The PDK used here is ASAP7 with modified .lib files: the timing, capacitance and power values were changed, while the .lef, .gds and wire RC files are unchanged. All results below are for the modified .lib, and differ from what the original PDK gives.

`src/rtl/frase_controller.sv`:
```
// Sentence sequencer: issues one note at a time to the word classifier, buffers
// the returned word types and reports a finished sentence or an error code.
module frase_controller #(
  parameter int MAX_WORDS = 8,
  parameter int CLS_LAT   = 2,
  parameter int CW        = 4
) (
  input  logic                   clk,
  input  logic                   Reset,
  input  logic                   Note_Valid,
  output logic                   Note_Ready,
  input  logic                   Tom_in,
  input  logic [2:0]             Nota_in,
  output logic                   Cls_Ready,
  output logic                   Cls_Tom,
  output logic [2:0]             Cls_Nota,
  input  logic [1:0]             Cls_Tipo,
  input  logic                   Cls_End,
  output logic [2*MAX_WORDS-1:0] Sentence,
  output logic [CW-1:0]          Word_Count,
  output logic                   Busy,
  output logic                   Done,
  output logic                   Error,
  output logic [1:0]             Error_Code,
  input  logic                   Ack
);

  localparam int LW = (CLS_LAT > 1) ? $clog2(CLS_LAT) : 1;

  typedef enum logic [1:0] {S_IDLE, S_ISSUE, S_WAIT, S_DONE} state_t;

  state_t                 r_state;
  logic [LW-1:0]          r_lat;
  logic                   r_note_ready;
  logic                   r_cls_ready;
  logic                   r_cls_tom;
  logic [2:0]             r_cls_nota;
  logic [2*MAX_WORDS-1:0] r_sentence;
  logic [CW-1:0]          r_word_count;
  logic                   r_busy;
  logic                   r_done;
  logic                   r_error;
  logic [1:0]             r_error_code;

  always_ff @(posedge clk) begin
    if (!Reset) begin
      r_state      <= S_IDLE;
      r_lat        <= '0;
      r_note_ready <= 1'b1;
      r_cls_ready  <= 1'b0;
      r_cls_tom    <= 1'b0;
      r_cls_nota   <= 3'b000;
      r_sentence   <= '0;
      r_word_count <= '0;
      r_busy       <= 1'b0;
      r_done       <= 1'b0;
      r_error      <= 1'b0;
      r_error_code <= 2'b00;
    end else begin
      case (r_state)
        S_IDLE: begin
          if (Note_Valid) begin
            r_cls_tom    <= Tom_in;
            r_cls_nota   <= Nota_in;
            r_cls_ready  <= 1'b1;
            r_busy       <= 1'b1;
            r_note_ready <= 1'b0;
            r_state      <= S_ISSUE;
          end
        end
        S_ISSUE: begin
          r_lat   <= LW'(CLS_LAT - 1);
          r_state <= S_WAIT;
        end
        S_WAIT: begin
          if (r_lat != '0) begin
            r_lat <= r_lat - LW'(1);
          end else begin
            // Classifier result is valid on this edge only.
            r_cls_ready <= 1'b0;
            r_busy      <= 1'b0;
            if (Cls_End && (r_word_count == '0 || r_sentence[1:0] != 2'b11)) begin
              r_error      <= 1'b1;
              r_error_code <= 2'b11;
              r_state      <= S_DONE;
            end else if (Cls_End) begin
              r_done  <= 1'b1;
              r_state <= S_DONE;
            end else if (Cls_Tipo == 2'b00) begin
              r_error      <= 1'b1;
              r_error_code <= 2'b01;
              r_state      <= S_DONE;
            end else if (r_word_count == CW'(MAX_WORDS)) begin
              r_error      <= 1'b1;
              r_error_code <= 2'b10;
              r_state      <= S_DONE;
            end else begin
              for (int i = 0; i < MAX_WORDS; i++) begin
                if (r_word_count == CW'(i)) r_sentence[2*i +: 2] <= Cls_Tipo;
              end
              r_word_count <= r_word_count + CW'(1);
              r_note_ready <= 1'b1;
              r_state      <= S_IDLE;
            end
          end
        end
        S_DONE: begin
          if (Ack) begin
            r_sentence   <= '0;
            r_word_count <= '0;
            r_done       <= 1'b0;
            r_error      <= 1'b0;
            r_error_code <= 2'b00;
            r_note_ready <= 1'b1;
            r_state      <= S_IDLE;
          end
        end
        default: r_state <= S_IDLE;
      endcase
    end
  end

  assign Note_Ready = r_note_ready;
  assign Cls_Ready  = r_cls_ready;
  assign Cls_Tom    = r_cls_tom;
  assign Cls_Nota   = r_cls_nota;
  assign Sentence   = r_sentence;
  assign Word_Count = r_word_count;
  assign Busy       = r_busy;
  assign Done       = r_done;
  assign Error      = r_error;
  assign Error_Code = r_error_code;

endmodule

```
`config.mk`:
```
export PLATFORM = asap7
export DESIGN_NAME = frase_controller
export DESIGN_NICKNAME = d
export VERILOG_FILES = /design/src/rtl/frase_controller.sv
export SDC_FILE = /design/constraint.sdc
export NUM_CORES = 1
export LEC_CHECK = 0
export BUFFER_PORTS_ARGS = -buffer_cell BUFx2_ASAP7_75t_R
export CAP_MARGIN = 5
export CORE_UTILIZATION = 56
export CORNER = TC
export DETAILED_ROUTE_END_ITERATION = 8
export PLACE_DENSITY = 0.87
export SYNTH_ARGS = -nofsm -noshare
export SYNTH_HDL_FRONTEND = slang
export SYNTH_SLANG_ARGS = --single-unit
export TC_NLDM_LIB_FILES = /design/modified/asap7sc7p5t_AO_RVT_TT_nldm_211120.lib /design/modified/asap7sc7p5t_INVBUF_RVT_TT_nldm_220122.lib /design/modified/asap7sc7p5t_OA_RVT_TT_nldm_211120.lib /design/modified/asap7sc7p5t_SIMPLE_RVT_TT_nldm_211120.lib /design/modified/asap7sc7p5t_SEQ_RVT_TT_nldm_220123.lib
```
`constraint.sdc`:
```
# times in ps, capacitances in fF
create_clock -name clk -period 280 [get_ports clk]
set_input_delay 28 -clock clk [delete_from_list [all_inputs] [get_ports clk]]
set_output_delay 28 -clock clk [all_outputs]
set_load 0.5 [all_outputs]
```
`asap7_excerpts/config.mk`:
```
# From asap7/config.mk (excerpt)
# The design's config.mk overrides what is set with ?=.
export DONT_USE_CELLS          = *x1p*_ASAP7* *xp*_ASAP7*
export DONT_USE_CELLS          += SDF* ICG*
export MIN_ROUTING_LAYER       ?= M2
export MIN_CLK_ROUTING_LAYER   ?= M4
export MAX_ROUTING_LAYER       ?= M7
```
`asap7_excerpts/tech.lef`:
```
# From asap7/lef/asap7_tech_1x_201209.lef (excerpt)
LAYER M2
  TYPE ROUTING ;
  DIRECTION HORIZONTAL ;
  WIDTH 0.018 ;
  PITCH 0.045 0.036 ;
END M2
LAYER M3
  TYPE ROUTING ;
  DIRECTION VERTICAL ;
  PITCH 0.036 ;
  WIDTH 0.018 ;
END M3
LAYER M4
  TYPE ROUTING ;
  DIRECTION HORIZONTAL ;
  PITCH 0.048 ;
  WIDTH 0.024 ;
END M4
LAYER M5
  TYPE ROUTING ;
  DIRECTION VERTICAL ;
  PITCH 0.048 ;
  WIDTH 0.024 ;
END M5
LAYER M6
  TYPE ROUTING ;
  DIRECTION HORIZONTAL ;
  PITCH 0.064 ;
  WIDTH 0.032 ;
END M6
LAYER M7
  TYPE ROUTING ;
  DIRECTION VERTICAL ;
  PITCH 0.064 ;
  WIDTH 0.032 ;
  TYPE ROUTING ;
  DIRECTION VERTICAL ;
END M7
# From asap7/lef/asap7sc7p5t_28_R_1x_220121a.lef (excerpt)
SITE asap7sc7p5t
  CLASS CORE ;
  SIZE 0.054 BY 0.270 ;
END asap7sc7p5t
```
`asap7_excerpts/setRC.tcl`:
```
# From asap7/setRC.tcl (excerpt)
# kohm/um and fF/um, for estimates until the routed wires are extracted.
set_layer_rc -layer M2 -resistance 4.62311E-02 -capacitance 1.84542E-01
set_layer_rc -layer M3 -resistance 3.63251E-02 -capacitance 1.53955E-01
set_layer_rc -layer M4 -resistance 2.03083E-02 -capacitance 1.89434E-01
set_layer_rc -layer M5 -resistance 1.93005E-02 -capacitance 1.71593E-01
set_layer_rc -layer M6 -resistance 1.18619E-02 -capacitance 1.76146E-01
set_layer_rc -layer M7 -resistance 1.25311E-02 -capacitance 1.47030E-01
set_wire_rc -signal -resistance 3.23151E-02 -capacitance 1.73323E-01
set_wire_rc -clock -resistance 5.13971E-02 -capacitance 1.44549E-01
```
`asap7_excerpts/modified/cells.lib`:
```
/* Modified .lib (not the original ASAP7 values) */
/* An excerpt, not the whole library; the values are the modified ones that the flow read. It holds,
   for a selection of cell families, the type with the most total area after synthesis of the first
   run. It also covers part of the worst setup path after layout of the first run. Delay tables are
   given for some arcs of that path, cut to the rows and columns near its slews and loads. Of an
   arc's conditions, only those that set its delay on the path are kept. Further tables are
   examples, with their first few index points only. Units and nominal conditions, the same in each
   file, are given once. Other cells, attributes and tables are omitted. */
/* /design/modified/asap7sc7p5t_AO_RVT_TT_nldm_211120.lib (modified) */
library (asap7sc7p5t_AO_RVT_TT_nldm_211120) {
  delay_model : table_lookup;
  capacitive_load_unit (1,ff);
  leakage_power_unit : "1pW";
  time_unit : "1ps";
  voltage_unit : "1V";
  nom_voltage : 0.7;
  lu_table_template (delay_template_7x7_x1) {
    variable_1 : input_net_transition;
    variable_2 : total_output_net_capacitance;
  }
  cell (AO21x1_ASAP7_75t_R) {
    area : 0.08748;
    leakage_power () {
      value : 127.4;
    }
    pin (Y) {
      direction : output;
      function : "(A1 * A2) + (B)";
    }
    pin (A1) {
      direction : input;
      capacitance : 0.66167;
    }
    pin (A2) {
      direction : input;
      capacitance : 0.678324;
    }
    pin (B) {
      direction : input;
      capacitance : 0.679177;
    }
  }
  cell (AO21x2_ASAP7_75t_R) {
    area : 0.10206;
    pin (Y) {
      direction : output;
      function : "(A1 * A2) + (B)";
      timing () {
        related_pin : "A1";
        timing_sense : positive_unate;
        timing_type : combinational;
        cell_rise (delay_template_7x7_x1) {
          index_1 ("20, 40, 80");
          index_2 ("1.44, 2.88, 5.76");
          values ( \
            "21.2921, 24.5637, 30.2768", \
            "24.7313, 28.0889, 33.8532", \
            "29.8633, 33.2999, 39.1177" \
          );
        }
      }
    }
    pin (A1) {
      direction : input;
      capacitance : 0.662043;
    }
    pin (A2) {
      direction : input;
      capacitance : 0.680442;
    }
    pin (B) {
      direction : input;
      capacitance : 0.681211;
    }
  }
}
/* /design/modified/asap7sc7p5t_INVBUF_RVT_TT_nldm_220122.lib (modified) */
library (asap7sc7p5t_INVBUF_RVT_TT_nldm_211120) {
  lu_table_template (delay_template_7x7_x1) {
    variable_1 : input_net_transition;
    variable_2 : total_output_net_capacitance;
  }
  power_lut_template (power_template_7x7_x1) {
    variable_1 : input_transition_time;
    variable_2 : total_output_net_capacitance;
  }
  cell (BUFx2_ASAP7_75t_R) {
    area : 0.0729;
    leakage_power () {
      value : 257.845;
    }
    pin (Y) {
      direction : output;
      function : "A";
    }
    pin (A) {
      direction : input;
      capacitance : 0.699905;
    }
  }
  cell (BUFx6f_ASAP7_75t_R) {
    area : 0.1458;
    pin (Y) {
      direction : output;
      function : "A";
      timing () {
        related_pin : "A";
        timing_sense : positive_unate;
        timing_type : combinational;
        cell_fall (delay_template_7x7_x1) {
          index_1 ("20, 40");
          index_2 ("11.52, 23.04, 46.08");
          values ( \
            "16.6205, 20.7108, 28.5223", \
            "20.4356, 24.5595, 32.3606" \
          );
        }
      }
    }
    pin (A) {
      direction : input;
      capacitance : 1.57576;
    }
  }
  cell (INVx1_ASAP7_75t_R) {
    area : 0.04374;
    leakage_power () {
      value : 102.318;
    }
    pin (Y) {
      direction : output;
      function : "!A";
      timing () {
        related_pin : "A";
        timing_sense : negative_unate;
        timing_type : combinational;
        cell_rise (delay_template_7x7_x1) {
          index_1 ("5, 10");
          index_2 ("0.72, 1.44");
          values ( \
            "4.69686, 6.69205", \
            "5.91556, 7.89881" \
          );
        }
      }
      internal_power () {
        related_pin : "A";
        rise_power (power_template_7x7_x1) {
          index_1 ("5, 10, 20");
          index_2 ("0.72, 1.44, 2.88");
          values ( \
            "0.18358, 0.188383, 0.191628", \
            "0.175518, 0.180049, 0.181437", \
            "0.172691, 0.175556, 0.18125" \
          );
        }
      }
    }
    pin (A) {
      direction : input;
      capacitance : 0.638526;
    }
  }
}
/* /design/modified/asap7sc7p5t_OA_RVT_TT_nldm_211120.lib (modified) */
library (asap7sc7p5t_OA_RVT_TT_nldm_211120) {
  lu_table_template (delay_template_7x7_x1) {
    variable_1 : input_net_transition;
    variable_2 : total_output_net_capacitance;
  }
  cell (OA211x2_ASAP7_75t_R) {
    area : 0.11664;
    leakage_power () {
      value : 144.186;
    }
    pin (Y) {
      direction : output;
      function : "(A1 * B * C) + (A2 * B * C)";
    }
    pin (A1) {
      direction : input;
      capacitance : 0.619877;
    }
    pin (A2) {
      direction : input;
      capacitance : 0.656473;
    }
    pin (B) {
      direction : input;
      capacitance : 0.500141;
    }
    pin (C) {
      direction : input;
      capacitance : 0.513657;
    }
  }
  cell (OA21x2_ASAP7_75t_R) {
    area : 0.10206;
    pin (Y) {
      direction : output;
      function : "(A1 * B) + (A2 * B)";
      timing () {
        related_pin : "B";
        timing_sense : positive_unate;
        timing_type : combinational;
        when : "(A1 * !A2)";
        cell_rise (delay_template_7x7_x1) {
          index_1 ("10, 20, 40");
          index_2 ("5.76, 11.52, 23.04");
          values ( \
            "22.1184, 30.0237, 45.4171", \
            "23.6402, 31.5454, 46.9464", \
            "26.4296, 34.3626, 49.7725" \
          );
        }
      }
    }
    pin (A1) {
      direction : input;
      capacitance : 0.704449;
    }
    pin (A2) {
      direction : input;
      capacitance : 0.742812;
    }
    pin (B) {
      direction : input;
      capacitance : 0.727271;
    }
  }
}
/* /design/modified/asap7sc7p5t_SIMPLE_RVT_TT_nldm_211120.lib (modified) */
library (asap7sc7p5t_SIMPLE_RVT_TT_nldm_211120) {
  lu_table_template (delay_template_7x7_x1) {
    variable_1 : input_net_transition;
    variable_2 : total_output_net_capacitance;
  }
  power_lut_template (power_template_7x7_x1) {
    variable_1 : input_transition_time;
    variable_2 : total_output_net_capacitance;
  }
  cell (AND4x1_ASAP7_75t_R) {
    area : 0.10206;
    leakage_power () {
      value : 128.979;
    }
    pin (Y) {
      direction : output;
      function : "(A * B * C * D)";
      timing () {
        related_pin : "A";
        timing_sense : positive_unate;
        timing_type : combinational;
        cell_rise (delay_template_7x7_x1) {
          index_1 ("5, 10");
          index_2 ("0.72, 1.44");
          values ( \
            "17.1705, 19.86", \
            "17.9065, 20.6189" \
          );
        }
      }
      internal_power () {
        related_pin : "D";
        rise_power (power_template_7x7_x1) {
          index_1 ("5, 10, 20");
          index_2 ("0.72, 1.44, 2.88");
          values ( \
            "0.0898975, 0.0930804, 0.0972392", \
            "0.0870573, 0.0901514, 0.0942406", \
            "0.0832629, 0.0862188, 0.0901813" \
          );
        }
      }
    }
    pin (A) {
      direction : input;
      capacitance : 0.725436;
    }
    pin (B) {
      direction : input;
      capacitance : 0.674076;
    }
    pin (C) {
      direction : input;
      capacitance : 0.670151;
    }
    pin (D) {
      direction : input;
      capacitance : 0.69269;
    }
  }
  cell (MAJx2_ASAP7_75t_R) {
    area : 0.13122;
    leakage_power () {
      value : 383.45;
    }
    pin (Y) {
      direction : output;
      function : "(A * B) + (A * C) + (B * C)";
      timing () {
        related_pin : "A";
        timing_sense : positive_unate;
        timing_type : combinational;
        cell_rise (delay_template_7x7_x1) {
          index_1 ("5, 10, 20");
          index_2 ("1.44, 2.88, 5.76");
          values ( \
            "23.9872, 28.2436, 35.4707", \
            "25.62, 29.868, 37.0947", \
            "29.2005, 33.4319, 40.6578" \
          );
        }
      }
    }
    pin (A) {
      direction : input;
      capacitance : 0.741046;
    }
    pin (B) {
      direction : input;
      capacitance : 1.39836;
    }
    pin (C) {
      direction : input;
      capacitance : 1.18917;
    }
  }
  cell (NAND2x1_ASAP7_75t_R) {
    area : 0.08748;
    leakage_power () {
      value : 133.204;
    }
    pin (Y) {
      direction : output;
      function : "(!A) + (!B)";
      timing () {
        related_pin : "B";
        timing_sense : negative_unate;
        timing_type : combinational;
        cell_rise (delay_template_7x7_x1) {
          index_1 ("20, 40, 80");
          index_2 ("0.72, 1.44, 2.88");
          values ( \
            "13.7077, 17.2833, 23.331", \
            "18.3092, 23.1877, 30.7828", \
            "24.8773, 31.6174, 41.9066" \
          );
        }
      }
    }
    pin (A) {
      direction : input;
      capacitance : 0.851557;
    }
    pin (B) {
      direction : input;
      capacitance : 0.851685;
    }
  }
  cell (NOR2x2_ASAP7_75t_R) {
    area : 0.1458;
    pin (Y) {
      direction : output;
      function : "(!A * !B)";
      timing () {
        related_pin : "B";
        timing_sense : negative_unate;
        timing_type : combinational;
        cell_fall (delay_template_7x7_x1) {
          index_1 ("10, 20, 40, 80");
          index_2 ("2.88, 5.76");
          values ( \
            "13.0252, 18.4804", \
            "16.7384, 22.4186", \
            "22.1105, 29.5039", \
            "29.2816, 39.5179" \
          );
        }
      }
    }
    pin (A) {
      direction : input;
      capacitance : 1.83425;
    }
    pin (B) {
      direction : input;
      capacitance : 1.94829;
    }
  }
  cell (NOR3x2_ASAP7_75t_R) {
    area : 0.2916;
    leakage_power () {
      value : 307.29;
    }
    pin (Y) {
      direction : output;
      function : "(!A * !B * !C)";
    }
    pin (A) {
      direction : input;
      capacitance : 2.52971;
    }
    pin (B) {
      direction : input;
      capacitance : 2.47393;
    }
    pin (C) {
      direction : input;
      capacitance : 2.28217;
    }
  }
  cell (OR3x1_ASAP7_75t_R) {
    area : 0.08748;
    leakage_power () {
      value : 120.52;
    }
    pin (Y) {
      direction : output;
      function : "(A) + (B) + (C)";
      timing () {
        related_pin : "A";
        timing_sense : positive_unate;
        timing_type : combinational;
        cell_rise (delay_template_7x7_x1) {
          index_1 ("5, 10, 20");
          index_2 ("0.72, 1.44, 2.88");
          values ( \
            "7.84977, 9.65535, 13.0866", \
            "8.83844, 10.6406, 14.0773", \
            "10.5347, 12.3412, 15.7817" \
          );
        }
      }
    }
    pin (A) {
      direction : input;
      capacitance : 0.538273;
    }
    pin (B) {
      direction : input;
      capacitance : 0.503286;
    }
    pin (C) {
      direction : input;
      capacitance : 0.503547;
    }
  }
}
/* /design/modified/asap7sc7p5t_SEQ_RVT_TT_nldm_220123.lib (modified) */
library (asap7sc7p5t_SEQ_RVT_TT_nldm_220123) {
  lu_table_template (delay_template_7x7) {
    variable_1 : input_net_transition;
    variable_2 : total_output_net_capacitance;
  }
  power_lut_template (passive_power_template_7x1) {
    variable_1 : input_transition_time;
  }
  cell (DFFHQNx1_ASAP7_75t_R) {
    area : 0.2916;
    leakage_power () {
      value : 418.121;
    }
    pin (QN) {
      direction : output;
      function : "IQN";
      timing () {
        related_pin : "CLK";
        timing_sense : non_unate;
        timing_type : rising_edge;
        cell_fall (delay_template_7x7) {
          index_1 ("20, 40, 80");
          index_2 ("1.44, 2.88");
          values ( \
            "57.865, 66.5125", \
            "63.7197, 72.3654", \
            "71.7656, 80.4161" \
          );
        }
      }
    }
    pin (CLK) {
      direction : input;
      capacitance : 0.598167;
      internal_power () {
        when : "(!D * !QN)";
        fall_power (passive_power_template_7x1) {
          index_1 ("5, 10, 20");
          values ( \
            "0.826325, 0.821383, 0.812889" \
          );
        }
      }
    }
    pin (D) {
      direction : input;
      capacitance : 0.704116;
    }
    ff (IQN,IQNN) {
      clocked_on : "CLK";
      next_state : "!D";
    }
  }
}
```
(results with the modified .lib)
[Word level (Yosys, flattened, before mapping)]
Index checks and enable logic that the tools add are counted.
Word-level totals
  register bits after elaboration: 33
  input bits: 11
  output and inout bits: 31
  logic and storage cells: 134
Operators by class
  add/subtract/negate cells: 2
  eq/ne operators: 30
  mux-type cells: 60
  reductions and logical operators: 24
Operators with widths (count)
  16-bit two-way mux: 6
  8-bit AND reduction: 9
  2-bit two-way mux: 20
  2-bit != test (second input constant): 17
  16-bit one-hot mux with 2 select lines: 1
  4-bit two-way mux: 6
  1-bit two-way mux: 19
  4-bit by 3-bit equality test with 1-bit output (second input constant): 4
  5-bit AND reduction: 2
  4-bit by 2-bit equality test with 1-bit output (second input constant): 2
  1-bit one-hot mux with 2 select lines: 4
  2-bit one-hot mux with 4 select lines: 1
  4-bit one-hot mux with 2 select lines: 1
  7-bit AND reduction: 1
  3-bit AND reduction: 2
  2-bit nonzero test: 3
  4-bit by 1-bit adder with 4-bit output (second input constant): 1
  2-bit equality test (second input constant): 2
  4-bit by 1-bit equality test with 1-bit output (second input constant): 1
  4-bit equality test (second input constant): 1
  2-bit logical NOT: 2
  4-bit logical NOT: 1
  4-bit != test (second input constant): 1
  2-bit one-hot mux with 2 select lines: 1
  other kinds (8): 8

[Depth between registers and ports, before layout]
Gate-level depths: netlist of the first run.
  word-level depth: 8
  mapped depth: 7
  depth with buffers taken out: 5

[Least setup slack after synthesis of the first run]
OpenSTA, ideal clock, no wires.
  path type: reg-to-reg
  start point: register r_word_count[1], in the netlist Word_Count[1]
  end point: register r_state[1]
  library setup time: 22.0 ps
  data arrival time: 198.6 ps
  required time: 258.0 ps
  path slack: 59.4 ps
  stages on the path, launching flop included: 7
  buffers on the path: 1
  period minus slack after synthesis: 220.6 ps
  cell sequence: DFFHQNx1 NAND2x2 OR3x1 AO21x2 BUFx6f OA211x2 NOR3x2
Between the ends
  word-level cells in the longest chain between the ends: 7
  elaborated cells on any way between the ends: 10
  classes of those cells: eq/ne: 1; mux: 6; reduce/logical: 3
Ends and longest elaborated chain
  from (decl): line 39  | logic [CW-1:0] r_word_count;
  from (signal assigned): line 101  | r_word_count <= r_word_count + CW'(1);
  4-bit equality test: line 93  | end else if (r_word_count == CW'(MAX_WORDS)) begin
  2-bit two-way mux: line 93
  2-bit two-way mux: line 89  | end else if (Cls_Tipo == 2'b00) begin
  2-bit two-way mux: line 86  | end else if (Cls_End) begin
  2-bit two-way mux *: line 82  | if (Cls_End && (r_word_count == '0 || r_sentence[1:0] != 2'b11)) begin
  2-bit two-way mux *: line 76  | if (r_lat != '0) begin
  2-bit one-hot mux with 4 select lines *: line 60  | case (r_state)
  to (signal assigned): line 85  | r_state <= S_DONE;
  to (signal assigned): line 88  | r_state <= S_DONE;
  to (signal assigned): line 92  | r_state <= S_DONE;
  to (decl): line 32  | state_t r_state;
Mark *: on every way between the ends. The rest lies on a longest branch, timed or not. The select of a mux whose other input is x is not followed.
A chain may end at the register's enable or synchronous reset.

[Worst setup path after layout of the first run]
  start point: register r_state[0]
  end point: register r_sentence[12], in the netlist Sentence[12]
Between the ends
  word-level cells in the longest chain between the ends: 3
  elaborated cells on any way between the ends: 12
  classes of those cells: eq/ne: 9; mux: 1; reduce/logical: 2
Ends and longest elaborated chain
  from (signal assigned): line 47  | r_state <= S_IDLE;
  from (signal assigned): line 68  | r_state <= S_ISSUE;
  from (signal assigned): line 73  | r_state <= S_WAIT;
  2-bit equality test: line 60
  2-bit != test (no line) or 2-bit nonzero test (tied branches)
  8-bit AND reduction (no line)
  to (signal, indexed assignment): line 99  | if (r_word_count == CW'(i)) r_sentence[2*i +: 2] <= Cls_Tipo;
  to (decl): line 38  | logic [2*MAX_WORDS-1:0] r_sentence;
Several ways; a longest one is shown, not always the timed one.

[Use of the excerpt's cells after synthesis of the first run]
Instances and area
  DFFHQNx1: count 33, total area 9.623 um2
  AND4x1: count 19, total area 1.939 um2
  INVx1: count 35, total area 1.531 um2
  NAND2x1: count 13, total area 1.137 um2
  AO21x1: count 11, total area 0.962 um2
  OR3x1: count 11, total area 0.962 um2
  OA211x2: count 8, total area 0.933 um2
  AO21x2: count 9, total area 0.919 um2
  OA21x2: count 7, total area 0.714 um2
  BUFx2: count 9, total area 0.656 um2
  BUFx6f: count 3, total area 0.437 um2
  NOR3x2: count 1, total area 0.292 um2
  NOR2x2: count 1, total area 0.146 um2
  MAJx2: count 1, total area 0.131 um2
  other types (19): count 67, total area 7.188 um2
  total: count 228, total area 27.571 um2

[Worst setup path after layout of the first run, arc by arc]
With extracted wires. A load is pins plus wire; the timer also models wire resistance, so a delay can differ from the table's value at that load.
Launch
  path type: reg-to-reg
  launch clock arrival: 32.8 ps
Arcs
  DFFHQNx1: arc CLK to QN, edge in and out rise to fall, input wire delay 0.0 ps, input slew 23.7 ps, load 2.59 fF, cell delay 65.7 ps, arrival at the output 98.5 ps
  BUFx6f: arc A to Y, edge in and out fall to fall, input wire delay 0.2 ps, input slew 34.9 ps, load 24.40 fF, cell delay 22.0 ps, arrival at the output 120.7 ps
  NAND2x1: arc B to Y, edge in and out fall to rise, input wire delay 2.3 ps, input slew 23.4 ps, load 0.81 fF, cell delay 15.0 ps, arrival at the output 138.0 ps
  OA21x2: arc B to Y, edge in and out rise to rise, input wire delay 0.1 ps, input slew 18.7 ps, load 6.06 fF, cell delay 23.5 ps, arrival at the output 161.6 ps
  NOR2x2: arc B to Y, edge in and out rise to fall, input wire delay 0.8 ps, input slew 22.3 ps, load 5.05 fF, cell delay 21.6 ps, arrival at the output 184.0 ps
  BUFx3: arc A to Y, edge in and out fall to fall, input wire delay 0.5 ps, input slew 26.8 ps, load 21.32 fF, cell delay 27.0 ps, arrival at the output 211.5 ps
  NAND3x1: arc A to Y, edge in and out fall to rise, input wire delay 4.0 ps, input slew 37.2 ps, load 1.56 fF, cell delay 24.5 ps, arrival at the output 239.9 ps
  AO21x2: arc A1 to Y, edge in and out rise to rise, input wire delay 0.2 ps, input slew 36.4 ps, load 0.81 fF, cell delay 22.6 ps, arrival at the output 262.7 ps
At the end point
  data arrival time: 262.8 ps
  required time: 301.3 ps
  path slack: 38.5 ps

(results with the modified .lib)
==> flow_summary.yaml, run 1 <==
status:
  run_status: "completed"
setup_path:
  timing.rr.start: "r_state[0]"
  crit_start: "r_state[0]"
  reg2reg_slack_ps: 38
  path_class: "register to register"
  max_stage_delay_ps: 66
  reg2reg_depth: 7
  timing.rr.end: "Sentence[12]"
  start_kind: "register"
  crit_path_max_fanout: 22
  cp-endpoint: "Sentence[12]"
  critical_path_capture_point_type: "register"
  crit_chain: "BUFx6f -> NAND2x1 -> OA21x2 -> NOR2x2 -> BUFx3 -> NAND3x1 -> AO21x2"
  arrival_ps: 263
  cpMaxStageDelayCell: "DFFHQNx1_ASAP7_75t_R"
  worst_ep_required_time_ps: 301
yosys:
  synth_top_area_cell: "DFFHQNx1_ASAP7_75t_R"
  synth.top_cells.by_area: "DFFHQNx1_ASAP7_75t_R, AND4x1_ASAP7_75t_R, AND2x2_ASAP7_75t_R, INVx1_ASAP7_75t_R, NAND2x1_ASAP7_75t_R"
  mean_cell_area_of_the_mapped_netlist_um2: 0.1209
  yosysTopAreaCellShare_pct: 34.90
  part_of_the_yosys_area_used_for_sequential_elements_pct: 34.90
  yosysUniqueCellTypes: 33
  synthesis.yosys.warnings: 1
  synth_fp_nets: 239
  syn_inst: 228
  synth.ff_latch_count: 33
  syn_area_um2: 27.57
layout:
  flow.area_growth_from_synthesis_pct: 15.23
  finish.cell_count_without_fillers: 318
  seq_area_um2: 9.623
  antenna-diode-count: 0
  post-route-util_pct: 67.57
  final_design_area_no_fill_um2: 31.77
  finish.net_count: 278
  multi_input_area_um2: 14.93
  fillerInstances: 261
  layout-drive-gt1-share_pct: 41.04
floorplan:
  chipWidth_um: 9.016
  initial_core_util_pct: 58.64
  coreArea_um2: 47.02
  fp-row-count: 25
  die_height_um: 9.016
  i_o_pins: 42
  dieArea_um2: 81.29
timing:
  min_period_ps: 241.5
  fmax_mhz: 4141
  timing.final.setup_violations: 0
  final.period_utilization_pct: 86.25
  rsz_0062_raised_after_global_routing: "no"
  fin_hold_ws_ps: 7.009
  maxSlewHeadroom_pct: 70.37
  fin_tns_setup_ps: 0
  final-hold-violation-count: 0
  worstMarginPinSlew_ps: 94.82
  maxSlewViolCount: 0
  final.setup_skew_ps: 3.774
placement:
  dp.final_hpwl_um: 365
  port_buffers: 41
  total_placed_cells_including_tap_cells: 310
  placed_cell_area_um2: 31.22
  gp_routability_congestion: 0.4943
detailed_routing:
  via_count: 2060
  dr.pass1.iters: 2
  drt_iter0_drc: 25
  wl_um: 479
  routedWlPerCell_um: 1.506
  drc_errors: 0
  ant_nets: 0
  detail_route.vias_per_cell: 6.478
clock_tree:
  postCtsResizedCells: 0
  cts-buffers-inserted: 5
  clk-insertion-delay-late_ps: 34
  cts_max_level: 2
  clock_sink_count: 33
  cts_max_path_buffers: 2
  cts.clk_slew.worst_paths_ps: 24
  clock_tree.root_cell: "BUFx2_ASAP7_75t_R"
  tritoncts: "built"
  post-cts-setup-buffers: 0
  number_of_hold_repair_buffers_added_at_the_cts_stage: 0
global_routing:
  wire_length_of_the_first_global_routing_pass_um: 799
  grt_remaining_overflow: 0
  grt_max_degree: 37
  first_global_vias: 1927
  grt_usage_pct: 7.843
power:
  irDropWorstVdd_mv: 5.116
  power-per-cell-area_nw_per_um2: 20960
  leakage_nw: 46.52
min_path:
  worst_hold_path_type: "input pin to register"
  worstHoldPathCells: 2
run:
  max_cap_violations: 0
[flip-flops by register name (all words and copies together), names as in the netlist]
name        cells
Sentence       16
Word_Count      4
Cls_Nota        3
Error_Code      2
r_state         2
Busy            1
Cls_Tom         1
Done            1
Error           1
Note_Ready      1
r_lat           1
[synthesized netlist by cell type]
cell,number
AO21x1_ASAP7_75t_R,11
NOR2x2_ASAP7_75t_R,1
BUFx4f_ASAP7_75t_R,1
AO21x2_ASAP7_75t_R,9
NAND2x1_ASAP7_75t_R,13
AO32x1_ASAP7_75t_R,3
INVx3_ASAP7_75t_R,1
AND3x1_ASAP7_75t_R,8
NOR3x2_ASAP7_75t_R,1
NOR2x1_ASAP7_75t_R,3
OAI22x1_ASAP7_75t_R,2
OA211x2_ASAP7_75t_R,8
AND4x1_ASAP7_75t_R,19
MAJx2_ASAP7_75t_R,1
BUFx2_ASAP7_75t_R,9
OA21x2_ASAP7_75t_R,7
NAND3x2_ASAP7_75t_R,1
OR4x1_ASAP7_75t_R,2
AOI21x1_ASAP7_75t_R,3
OAI21x1_ASAP7_75t_R,8
AO211x2_ASAP7_75t_R,1
AOI211x1_ASAP7_75t_R,1
OR3x1_ASAP7_75t_R,11
INVx1_ASAP7_75t_R,35
AND2x2_ASAP7_75t_R,18
BUFx3_ASAP7_75t_R,1
NAND3x1_ASAP7_75t_R,4
INVx2_ASAP7_75t_R,2
OR2x2_ASAP7_75t_R,6
AND5x1_ASAP7_75t_R,1
BUFx6f_ASAP7_75t_R,3
NAND2x2_ASAP7_75t_R,1
DFFHQNx1_ASAP7_75t_R,33
[critical path, delay by kind of cell, from the launching register on]
kind	cells	cell delay [ps]
AOI/OAI and AO/OA	2	46
and+or+nand+nor	3	61
DFF	1	66
buffers and inverters	2	49
[worst min-delay path by stage]
stage                     startpoint          end  slack [ps]
after global placement    Nota_in[2]  Cls_Nota[2]          47
after detailed placement  Nota_in[1]  Cls_Nota[1]          47
after global routing      Nota_in[0]  Cls_Nota[0]           4
final                         Tom_in      Cls_Tom           7
after floorplan           Nota_in[0]  Cls_Nota[0]          37
after CTS                     Tom_in      Cls_Tom           6
[cells in the final DEF (no fill, tap or decap), types with 9 or more instances in the layout]
cell and count:
DFFHQNx1_ASAP7_75t_R 33, AND2x2_ASAP7_75t_R 18, AND4x1_ASAP7_75t_R 19, AO21x2_ASAP7_75t_R 9, NAND2x1_ASAP7_75t_R 13, AO21x1_ASAP7_75t_R 11
INVx1_ASAP7_75t_R 36, BUFx2_ASAP7_75t_R 46, OR3x1_ASAP7_75t_R 11
[kinds of logic (layout without fill, tap and decap cells)]
group                      Yosys count  in the layout  synth area share, %
buffers and inverters               52             92                10.95
AOI/OAI and AO/OA                   53             53                21.26
DFF                                 33             33                34.90
adders and majority gates            1              1               0.4759
and+or+nand+nor                     89             89                32.42
[layer usage]
metal	vias to the layer above	part of all wire (%)	routed length (um)	GRT usage, %
M3	120	46	218	15.01
M1	850	-	-	-
M4	33	11	51	3.490
M6	0	0	0	0
M7	-	0	0	0
M2	1057	38	183	16.15
M5	0	5.4	26	3.871
[cell type report]
class | count | share of cell area (%)
multi-input combinational | 143 | 46.99
sequential | 33 | 30.29
timing repair buffer | 46 | 10.97
inverter | 38 | 5.415
tap | 50 | 4.589
clock buffer | 5 | 1.147
clock inverter | 3 | 0.5966
[metrics by stage]
stage | power [mW] | worst slack [ps]
3_3_place_gp | 0.5843 | 43.46
4_1_cts | 0.6680 | 41.25
3_5_place_dp | 0.5869 | 41.31
5_1_grt | 0.6851 | 27.07
6_report | 0.6658 | 38.49
2_1_floorplan | 0.5505 | 59.38
[power by group]
group	internal, mW	switching, mW	total [mW]
clock	0.0303	0.0577	0.0880
combinational	0.125	0.169	0.293
sequential	0.269	0.0159	0.285
Note: power is estimated with default switching activity, not from simulation.
==> run 2, diff against run 1 <==
CTS_BUF_LIST = BUFx8_ASAP7_75t_R BUFx16f_ASAP7_75t_R   (was not set)
clock period = 270 ps   (was 280 ps; I/O delays follow)
(results with the modified .lib)
==> flow_summary.yaml, run 2 (synthesis results as in run 1) <==
setup_path:
  worst_ep_required_time_ps: 286
  critical_path_capture_point_type: "register"
  timing.rr.start: "r_state[0]"
  crit_start: "r_state[0]"
  path_class: "register to register"
  crit_path_max_fanout: 22
  start_kind: "register"
  arrival_ps: 249
floorplan:
  die_height_um: 9.016
  initial_core_util_pct: 58.64
  dieArea_um2: 81.29
  chipWidth_um: 9.016
  fp-row-count: 25
  i_o_pins: 42
  coreArea_um2: 47.02
min_path:
  worst_hold_startpoint: "Nota_in[2]"
  worst_hold_path_type: "input pin to register"
timing:
  rsz_0062_raised_after_global_routing: "no"
  final.setup_skew_ps: 1.779
  worstMarginPinSlew_ps: 88.87
  final-hold-violation-count: 0
  fmax_mhz: 4291
  min_period_ps: 233.1
  timing.final.setup_violations: 0
  maxSlewHeadroom_pct: 72.23
  fin_tns_setup_ps: 0
  maxSlewViolCount: 0
  final.period_utilization_pct: 86.32
placement:
  gp_routability_congestion: 0.4965
  port_buffers: 41
  dp.final_hpwl_um: 370.3
detailed_routing:
  detail_route.vias_per_cell: 6.376
  dr.pass1.iters: 2
  routedWlPerCell_um: 1.530
  via_count: 2034
  ant_nets: 0
  drt_iter0_drc: 51
  drc_errors: 0
  wl_um: 488
global_routing:
  grt_max_degree: 37
  first_global_vias: 1994
  grt_usage_pct: 8.123
  grt_remaining_overflow: 0
  wire_length_of_the_first_global_routing_pass_um: 839
layout:
  multi_input_area_um2: 14.93
  fillerInstances: 259
  most_common_cell_after_layout_fill_and_taps_aside: "BUFx2_ASAP7_75t_R"
  largest_register_ffs: 16
  layout.cells.most_common_list: "BUFx2_ASAP7_75t_R, INVx1_ASAP7_75t_R, DFFHQNx1_ASAP7_75t_R"
  seq_area_um2: 9.623
  layout-drive-gt1-share_pct: 41.64
  post-route-util_pct: 68.84
  flow.area_growth_from_synthesis_pct: 17.40
  antenna-diode-count: 0
  finish.net_count: 279
clock_tree:
  cts.clk_slew.worst_paths_ps: 10
  clock_sink_count: 33
  cts-buffers-inserted: 5
  tritoncts: "built"
  clk-insertion-delay-late_ps: 29
  cts_max_level: 2
  cts_max_path_buffers: 2
  post-cts-setup-buffers: 0
  number_of_hold_repair_buffers_added_at_the_cts_stage: 0
  clock_tree.root_cell: "BUFx8_ASAP7_75t_R"
  postCtsResizedCells: 0
run:
  max_cap_violations: 0
power:
  power-per-cell-area_nw_per_um2: 23480
  leakage_nw: 48.46
  irDropWorstVdd_mv: 5.309
status:
  run_status: "completed"
==> run 2: critical path: stages (launching register included) <==
cell	delay (ps)
DFFHQNx1_ASAP7_75t_R	61
BUFx6f_ASAP7_75t_R	21
NAND2x1_ASAP7_75t_R	28
AO21x2_ASAP7_75t_R	46
BUFx3_ASAP7_75t_R	22
AND4x1_ASAP7_75t_R	20
AO21x1_ASAP7_75t_R	14
==> run 2: per-stage QoR <==
step | instances | area [um^2] | total power [mW] | worst slack, ps | hold slack [ps]
after floorplan | 228 | 27.57 | 0.5709 | 49.38 | 36.43
after global placement | 311 | 31.30 | 0.6079 | 42.27 | 46.24
after detailed placement | 311 | 31.30 | 0.6113 | 38.65 | 46.36
after CTS | 319 | 32.37 | 0.7619 | 43.51 | 14.35
after global routing | 319 | 32.37 | 0.7820 | 34.84 | 13.61
final | 319 | 32.37 | 0.7598 | 36.94 | 14.21
==> run 2: power by group <==
part | total, mW | switching (mW) | internal, mW
registers | 0.301 | 0.0177 | 0.283
clock network | 0.153 | 0.0619 | 0.0907
logic | 0.306 | 0.176 | 0.131
==> run 2: path summary, 6_finish.rpt <==
check / to / slack, ps / cells after the start
worst max-delay path: Sentence[1] / 37 / 6
worst min-delay path: Cls_Nota[2] / 14 / 2
worst max register to register: Sentence[1] / 37 / 6
worst min register to register: Note_Ready / 52 / 1
==> run 2: cell type report <==
| cell class | count | share of cell area (%) |
|---|---|---|
| clock inverters | 3 | 0.5856 |
| clock buffers | 5 | 2.703 |
| flip-flops and latches | 33 | 29.73 |
| repair buffers | 47 | 11.04 |
| inverters | 38 | 5.315 |
| multi-input cells | 143 | 46.13 |
| well taps | 50 | 4.505 |
==> run 2: routing by layer <==
metal | vias up | track usage [%] | routed length (um)
M2 | 1058 | 17.99 | 188
M7 | - | 0 | 0
M4 | 30 | 3.177 | 48
M6 | 0 | 0 | 0
M5 | 0 | 3.653 | 27
M3 | 95 | 15.05 | 223
M1 | 851 | - | -
